`config.mk`:
```
export PLATFORM = asap7
export DESIGN_NAME = board_uart_serializer
export DESIGN_NICKNAME = d
export VERILOG_FILES = /design/src/rtl/life_pkg.sv /design/src/rtl/board_uart_serializer.sv
export SDC_FILE = /design/constraint.sdc
export NUM_CORES = 1
export LEC_CHECK = 0
export BUFFER_PORTS_ARGS = -buffer_cell BUFx3_ASAP7_75t_R
export CORE_ASPECT_RATIO = 0.8
export CORE_MARGIN = 2
export CORE_UTILIZATION = 58
export CORNER = BC
export DETAILED_ROUTE_END_ITERATION = 12
export HOLD_SLACK_MARGIN = 2.0
export PLACE_DENSITY = 0.88
export SETUP_SLACK_MARGIN = 20.0
export SKIP_LAST_GASP = 1
export SYNTH_ARGS = -nofsm -noshare
export SYNTH_HDL_FRONTEND = slang
export SYNTH_SLANG_ARGS = --single-unit
```
`constraint.sdc`:
```
# times in ps, capacitances in fF
create_clock -name clk -period 420 [get_ports clk]
set_clock_uncertainty 10 [all_clocks]
set_input_delay 21 -clock clk [delete_from_list [all_inputs] [get_ports clk]]
set_output_delay 21 -clock clk [all_outputs]
set_load 10 [all_outputs]
```
`src/rtl/life_pkg.sv`:
```
// Shared constants and types for the Life board serializer.
//   ANSI/ASCII control bytes used in the terminal frame
//   default live/dead cell characters
//   ser_state_e : serializer FSM states
//   home_byte() : byte for each position of the cursor-home escape
package life_pkg;

  localparam logic [7:0] ANSI_ESC       = 8'h1B;
  localparam logic [7:0] ANSI_LBRACKET  = 8'h5B;
  localparam logic [7:0] ANSI_SEMI      = 8'h3B;
  localparam logic [7:0] ANSI_HOME_H    = 8'h48;
  localparam logic [7:0] ASCII_CR       = 8'h0D;
  localparam logic [7:0] ASCII_LF       = 8'h0A;
  localparam logic [7:0] ALIVE_CHAR_DEF = 8'h4F;
  localparam logic [7:0] DEAD_CHAR_DEF  = 8'h20;

  typedef enum logic [2:0] {
    IDLE = 3'd0,
    HOME = 3'd1,
    CELL = 3'd2,
    CRLF = 3'd3,
    FIN  = 3'd4
  } ser_state_e;

  function automatic logic [7:0] home_byte(input logic [1:0] idx);
    logic [7:0] b;
    case (idx)
      2'd0:    b = ANSI_ESC;
      2'd1:    b = ANSI_LBRACKET;
      2'd2:    b = ANSI_SEMI;
      default: b = ANSI_HOME_H;
    endcase
    return b;
  endfunction

endpackage

```
`src/rtl/board_uart_serializer.sv`:
```
// Snapshots the packed Life board on start and streams it as an ANSI terminal
// frame (optional cursor-home escape, then one text row per board row, rows
// separated by CR LF) over a valid/ready byte stream.
// Ports:
//   clk, reset          clock, async active-high reset
//   start               frame request, taken only while idle
//   board               packed board, bit y*WIDTH+x = cell (x,y)
//   busy / done         frame in progress / one-cycle completion pulse
//   tx_data, tx_valid   byte stream out (registered)
//   tx_ready            sink accepts the byte when tx_valid & tx_ready
//
// state | meaning
// IDLE  | waiting for start
// HOME  | presenting cursor-home byte hidx (0..3)
// CELL  | presenting cell (col,row) of the snapshot
// CRLF  | presenting CR (hidx 0) or LF (hidx 1) between rows
// FIN   | done pulse, back to IDLE
module board_uart_serializer
  import life_pkg::*;
#(
  parameter int         WIDTH      = 8,
  parameter int         HEIGHT     = 8,
  parameter logic [7:0] ALIVE_CHAR = ALIVE_CHAR_DEF,
  parameter logic [7:0] DEAD_CHAR  = DEAD_CHAR_DEF,
  parameter bit         SEND_HOME  = 1'b1
) (
  input  logic                      clk,
  input  logic                      reset,
  input  logic                      start,
  input  logic [WIDTH*HEIGHT-1:0]   board,
  output logic                      busy,
  output logic                      done,
  output logic [7:0]                tx_data,
  output logic                      tx_valid,
  input  logic                      tx_ready
);

  localparam int CW    = $clog2(WIDTH) + 1;
  localparam int RW    = $clog2(HEIGHT) + 1;
  localparam int NCELL = WIDTH * HEIGHT;
  localparam logic [CW-1:0] COL_LAST = CW'(WIDTH - 1);
  localparam logic [RW-1:0] ROW_LAST = RW'(HEIGHT - 1);

  ser_state_e       state_q, state_d;
  logic [1:0]       hidx_q, hidx_d;
  logic [CW-1:0]    col_q, col_d;
  logic [RW-1:0]    row_q, row_d;
  logic [NCELL-1:0] snap_q, snap_d;
  logic [7:0]       tx_data_q, tx_data_d;
  logic             tx_valid_q, tx_valid_d;
  logic             xfer;
  logic [$clog2(NCELL)-1:0] cell_idx;

  assign xfer = tx_valid_q & tx_ready;

  always_ff @(posedge clk or posedge reset) begin
    if (reset) begin
      state_q    <= IDLE;
      hidx_q     <= '0;
      col_q      <= '0;
      row_q      <= '0;
      snap_q     <= '0;
      tx_data_q  <= 8'h00;
      tx_valid_q <= 1'b0;
    end else begin
      state_q    <= state_d;
      hidx_q     <= hidx_d;
      col_q      <= col_d;
      row_q      <= row_d;
      snap_q     <= snap_d;
      tx_data_q  <= tx_data_d;
      tx_valid_q <= tx_valid_d;
    end
  end

  // The _d position names the byte shown next cycle; the byte itself is
  // muxed from that position so tx_data is registered yet has no bubble.
  always_comb begin
    state_d = state_q;
    hidx_d  = hidx_q;
    col_d   = col_q;
    row_d   = row_q;
    snap_d  = snap_q;
    case (state_q)
      IDLE: begin
        if (start) begin
          state_d = SEND_HOME ? HOME : CELL;
          hidx_d  = '0;
          col_d   = '0;
          row_d   = '0;
          snap_d  = board;
        end
      end
      HOME: begin
        if (xfer) begin
          if (hidx_q == 2'd3) begin
            state_d = CELL;
            col_d   = '0;
          end else begin
            hidx_d = hidx_q + 2'd1;
          end
        end
      end
      CELL: begin
        if (xfer) begin
          if (col_q == COL_LAST) begin
            state_d = (row_q == ROW_LAST) ? FIN : CRLF;
            hidx_d  = '0;
          end else begin
            col_d = col_q + CW'(1);
          end
        end
      end
      CRLF: begin
        if (xfer) begin
          if (hidx_q[0]) begin
            state_d = CELL;
            row_d   = row_q + RW'(1);
            col_d   = '0;
          end else begin
            hidx_d = hidx_q + 2'd1;
          end
        end
      end
      FIN:     state_d = IDLE;
      default: state_d = IDLE;
    endcase

    // Power-of-2 dimensions make row*WIDTH+col a plain concatenation.
    cell_idx = {row_d[RW-2:0], col_d[CW-2:0]};

    tx_data_d  = 8'h00;
    tx_valid_d = 1'b0;
    case (state_d)
      HOME: begin
        tx_data_d  = home_byte(hidx_d);
        tx_valid_d = 1'b1;
      end
      CELL: begin
        tx_data_d  = snap_d[cell_idx] ? ALIVE_CHAR : DEAD_CHAR;
        tx_valid_d = 1'b1;
      end
      CRLF: begin
        tx_data_d  = hidx_d[0] ? ASCII_LF : ASCII_CR;
        tx_valid_d = 1'b1;
      end
      default: begin
        tx_data_d  = 8'h00;
        tx_valid_d = 1'b0;
      end
    endcase
  end

  // busy already drops in FIN; a start seen then is still ignored because
  // only IDLE accepts it.
  always_comb begin
    busy     = (state_q != IDLE) && (state_q != FIN);
    done     = (state_q == FIN);
    tx_data  = tx_data_q;
    tx_valid = tx_valid_q;
  end

endmodule
```
==> run summary <==
DIE
------------------------------------------------------------------------------------------------------
Die outline area                                                                             231 sq um
Top-Level Pins                                                                                      79
Floorplan row count                                                                                 36
Effective utilization at floorplan                                                               0.600
Core ar.                                                                                     121 sq um
Die X                                                                                          16.5 um
Vertical die dimension                                                                         14.0 um

TIMING
------------------------------------------------------------------------------------------------------
RSZ-0062 raised after global routing                                                                no
Achievable clock frequency                                                                    2600 MHz
Number of hold-slack violations in the final timing report                                           0
Time the final worst path needs with I/O delays and setup                                       385 ps
Max transition margin                                                                            0.373
Final count of negative-setup-slack endpoints                                                        0
Slew @ Worst Pin                                                                                201 ps
Slew Viols, Final                                                                                    0
Final worst-path cycle share                                                                     0.917
Setup Total Neg Slack                                                                             0 ps

CRITICAL PATH
------------------------------------------------------------------------------------------------------
Worst stage delay on the critical path                                                           74 ps
Category of the worst setup path capture point                                                register
Critical path destination                                                                   tx_data[2]
Critical R2R Launch                                                                         state_q[0]
Cells on worst reg2reg path                                                                         10
Cell-by-cell listing of the critical path                                                 INVx1 -> AO211x2 -> OA211x2 -> OA22x2 -> INVx2 -> OA211x2 -> OA33x2 -> AO21x1 -> AO21x2 -> AO32x1
Destination of the worst register-to-register timing path                                   tx_data[2]
CP most frequent cell                                                                     OA211x2_ASAP7_75t_R
Crit path from                                                                              state_q[0]
Max stage delay cell, worst path                                                          DFFASRHQNx1_ASAP7_75t_R
Startpoint types                                                                              register
Data arrival time of the worst path                                                             420 ps
Kind of critical path                                                                     register to register
Worst endpoint required time                                                                    455 ps
Reg-to-reg slack, setup                                                                          35 ps
Critical path peak fanout                                                                           17

SYNTHESIS
------------------------------------------------------------------------------------------------------
Number of standard cells after synthesis                                                           491
Asr flop ratio synth                                                                              1.00
Synthesis-stage register bit count                                                                  85
Cell type with the largest total area after synthesis                                     DFFASRHQNx1_ASAP7_75t_R
Biggest area contributors in the synthesized netlist                                      DFFASRHQNx1_ASAP7_75t_R (44%), NOR2x1_ASAP7_75t_R (8.2%), AO21x1_ASAP7_75t_R (7.5%), OR4x1_ASAP7_75t_R (4.9%), OA211x2_ASAP7_75t_R (4.5%)
Most common cell in the synthesized netlist                                               DFFASRHQNx1_ASAP7_75t_R
Top flip-flop cell by instance count after synthesis                                      DFFASRHQNx1_ASAP7_75t_R
Part of the Yosys area used for sequential elements                                              0.445
Top cells by count, synth                                                                 DFFASRHQNx1_ASAP7_75t_R (85), NOR2x1_ASAP7_75t_R (68), AO21x1_ASAP7_75t_R (62)
Yosys top cell area share                                                                        0.445
Cell Area, Synth                                                                            72.5 sq um
YS warnings                                                                                          1
Yosys cell types                                                                                    42
Avg Cell Area, Syn                                                                         0.148 sq um

ROUTING
------------------------------------------------------------------------------------------------------
Remaining antenna violation count after routing                                                      0
M2 WL                                                                                           561 um
DRC violations left                                                                                  0
Number of vias per cell after detailed routing                                                    7.22
Detail-routed net length per standard cell                                                     2.13 um
Violation count after the first detailed-route iteration                                           188
Routed Wire Length                                                                             1900 um
Via count                                                                                         6437
Detailed-routing iteration count for the pre-antenna-repair pass                                     4
Detail Route M3 WL                                                                              962 um
M4 Routed Length                                                                                278 um

CTS
------------------------------------------------------------------------------------------------------
# H-tree levels                                                                                      3
Clk sink count                                                                                      85
Clock buffer depth                                                                                   2
Resized Gates After CTS                                                                              0
Postcts setup bufs                                                                                   0
Skew-Pair Late Insertion Delay                                                                   48 ps
Root buf cell                                                                             BUFx4_ASAP7_75t_R
Clock buffer count from CTS                                                                          9
Clock tree from TritonCTS                                                                        built
Clock transition at the register clock pins on the worst setup and hold paths after CTS          19 ps

RUN
------------------------------------------------------------------------------------------------------
Reported max-cap violation count                                                                     0

GLOBAL ROUTE
------------------------------------------------------------------------------------------------------
Global route total overflow                                                                          0
Global-route wire length before repair                                                         2870 um
Vias in the first global route                                                                    5668
Pin count of the biggest net entering global routing                                                55
Total GRT Usage                                                                                 0.0961

CELLS AND AREA
------------------------------------------------------------------------------------------------------
Layout overhead on the synthesized area                                                          34.1%
Fraction of final layout cells sized beyond drive strength 1                                     0.461
Antenna Cells                                                                                        0
Number of fill cells                                                                               478
Number of nets in the layout                                                                       884

PWR
------------------------------------------------------------------------------------------------------
Leakage power total                                                                            51.9 nW
Total Power Consumption                                                                        2.00 mW
PwrDens                                                                                   20500 nW/um^2
Highest ir drop seen on vdd                                                                    6.70 mV

OUTCOME
------------------------------------------------------------------------------------------------------
Outcome                                                                                      completed

WORST HOLD PATH
------------------------------------------------------------------------------------------------------
Hold Crit Class                                                                           primary input to register

PLACEMENT
------------------------------------------------------------------------------------------------------
GPL Wtd Cong                                                                                     0.586
Number of input and output port buffers inserted                                                    77
DPL Wire Length                                                                                1180 um

==> per-layer routing <==
metal / track usage / vias up / share of wire
M7: 0.00175 / - / 0.0016
M6: 0 / 2 / 0
M5: 0.0304 / 4 / 0.046
M4: 0.0346 / 87 / 0.15
M3: 0.201 / 641 / 0.51
M2: 0.201 / 3391 / 0.30
M1: - / 2312 / -
==> flip-flops by register name, summed over array words and instances (netlist names) <==
name      cells
hidx_q        2
state_q       3
tx_data       7
snap_q       64
row_q         4
tx_valid      1
col_q         4
==> logic make-up (layout without fill, tap and decap cells) <==
family | Yosys count | after routing | synth area share
flops | 85 | 85 | 0.445
other cells | 2 | 86 | 0.00121
xor+xnor | 1 | 1 | 0.00221
simple gates | 170 | 170 | 0.219
buf+inv | 77 | 322 | 0.0795
compound gates | 156 | 156 | 0.254
==> repair_timing <==
| action | CTS | global route |
|---|---|---|
| endpoints found under the hold margin | 67 | 26 |
| endpoints found under the setup margin | 0 | 0 |
| hold buffers | 144 | 40 |
==> report_power, final <==
part / leakage, nW / total (mW) / internal, mW / switching, mW
combinational: 39.6 / 1.20 / 0.599 / 0.597
clock: 1.72 / 0.224 / 0.120 / 0.104
sequential: 10.5 / 0.576 / 0.493 / 0.0830
==> cell type report <==
type | count | area (sq um) | share of cell area
Multi-Input combinational cell | 327 | 34.4 | 0.354
Sequential cell | 85 | 32.2 | 0.332
Inverter | 39 | 1.79 | 0.0185
Tap cell | 72 | 2.10 | 0.0216
Tie cell | 86 | 3.76 | 0.0387
Clock inverter | 1 | 0.102 | 0.00105
Timing Repair Buffer | 268 | 20.9 | 0.215
Clock buffer | 14 | 1.92 | 0.0198
==> per-stage QoR <==
step,cell area [sq um],hold slack [ps],setup slack [ps],utilization,std cells
2_1_floorplan,76.1,15.2,90.7,-,575
3_3_place_gp,81.8,26.8,53.8,0.677,693
3_5_place_dp,81.8,27.1,48.7,0.677,693
4_1_cts,94.3,-23.0,46.4,0.781,852
5_1_grt,97.2,2.61,29.4,0.805,892
6_report,97.2,3.57,34.9,0.805,892
==> worst max-delay path, delay by kind of cell (launching register included) <==
kind	cells	cell delay [ps]
flops	1	74
buf+inv	2	54
compound gates	8	236
==> placed cells by master, fill, tap and decap left out, types with 6 or more instances in the layout <==
cell type,instances
BUFx4_ASAP7_75t_R,9
AND3x1_ASAP7_75t_R,9
NOR2x1_ASAP7_75t_R,68
BUFx3_ASAP7_75t_R,82
DFFASRHQNx1_ASAP7_75t_R,85
AO21x2_ASAP7_75t_R,8
AO21x1_ASAP7_75t_R,62
TIEHIx1_ASAP7_75t_R,85
OA21x2_ASAP7_75t_R,16
NAND2x1_ASAP7_75t_R,19
INVx1_ASAP7_75t_R,34
OR3x1_ASAP7_75t_R,8
OR2x2_ASAP7_75t_R,6
BUFx2_ASAP7_75t_R,185
AOI211x1_ASAP7_75t_R,8
OA211x2_ASAP7_75t_R,28
AO211x2_ASAP7_75t_R,7
AND2x2_ASAP7_75t_R,7
AND4x1_ASAP7_75t_R,9
OR4x1_ASAP7_75t_R,35
==> how the worst min path moves through the flow <==
| stage | start | cells after the start | endpoint |
|---|---|---|---|
| global route | tx_ready | 4 | col_q[3] |
| CTS | board[33] | 2 | snap_q[33] |
| global placement | board[16] | 2 | snap_q[16] |
| floorplan | board[29] | 1 | snap_q[29] |
| detailed placement | board[16] | 2 | snap_q[16] |
| finish | tx_ready | 4 | col_q[3] |
No activity file was read; power rests on OpenSTA's default activity.
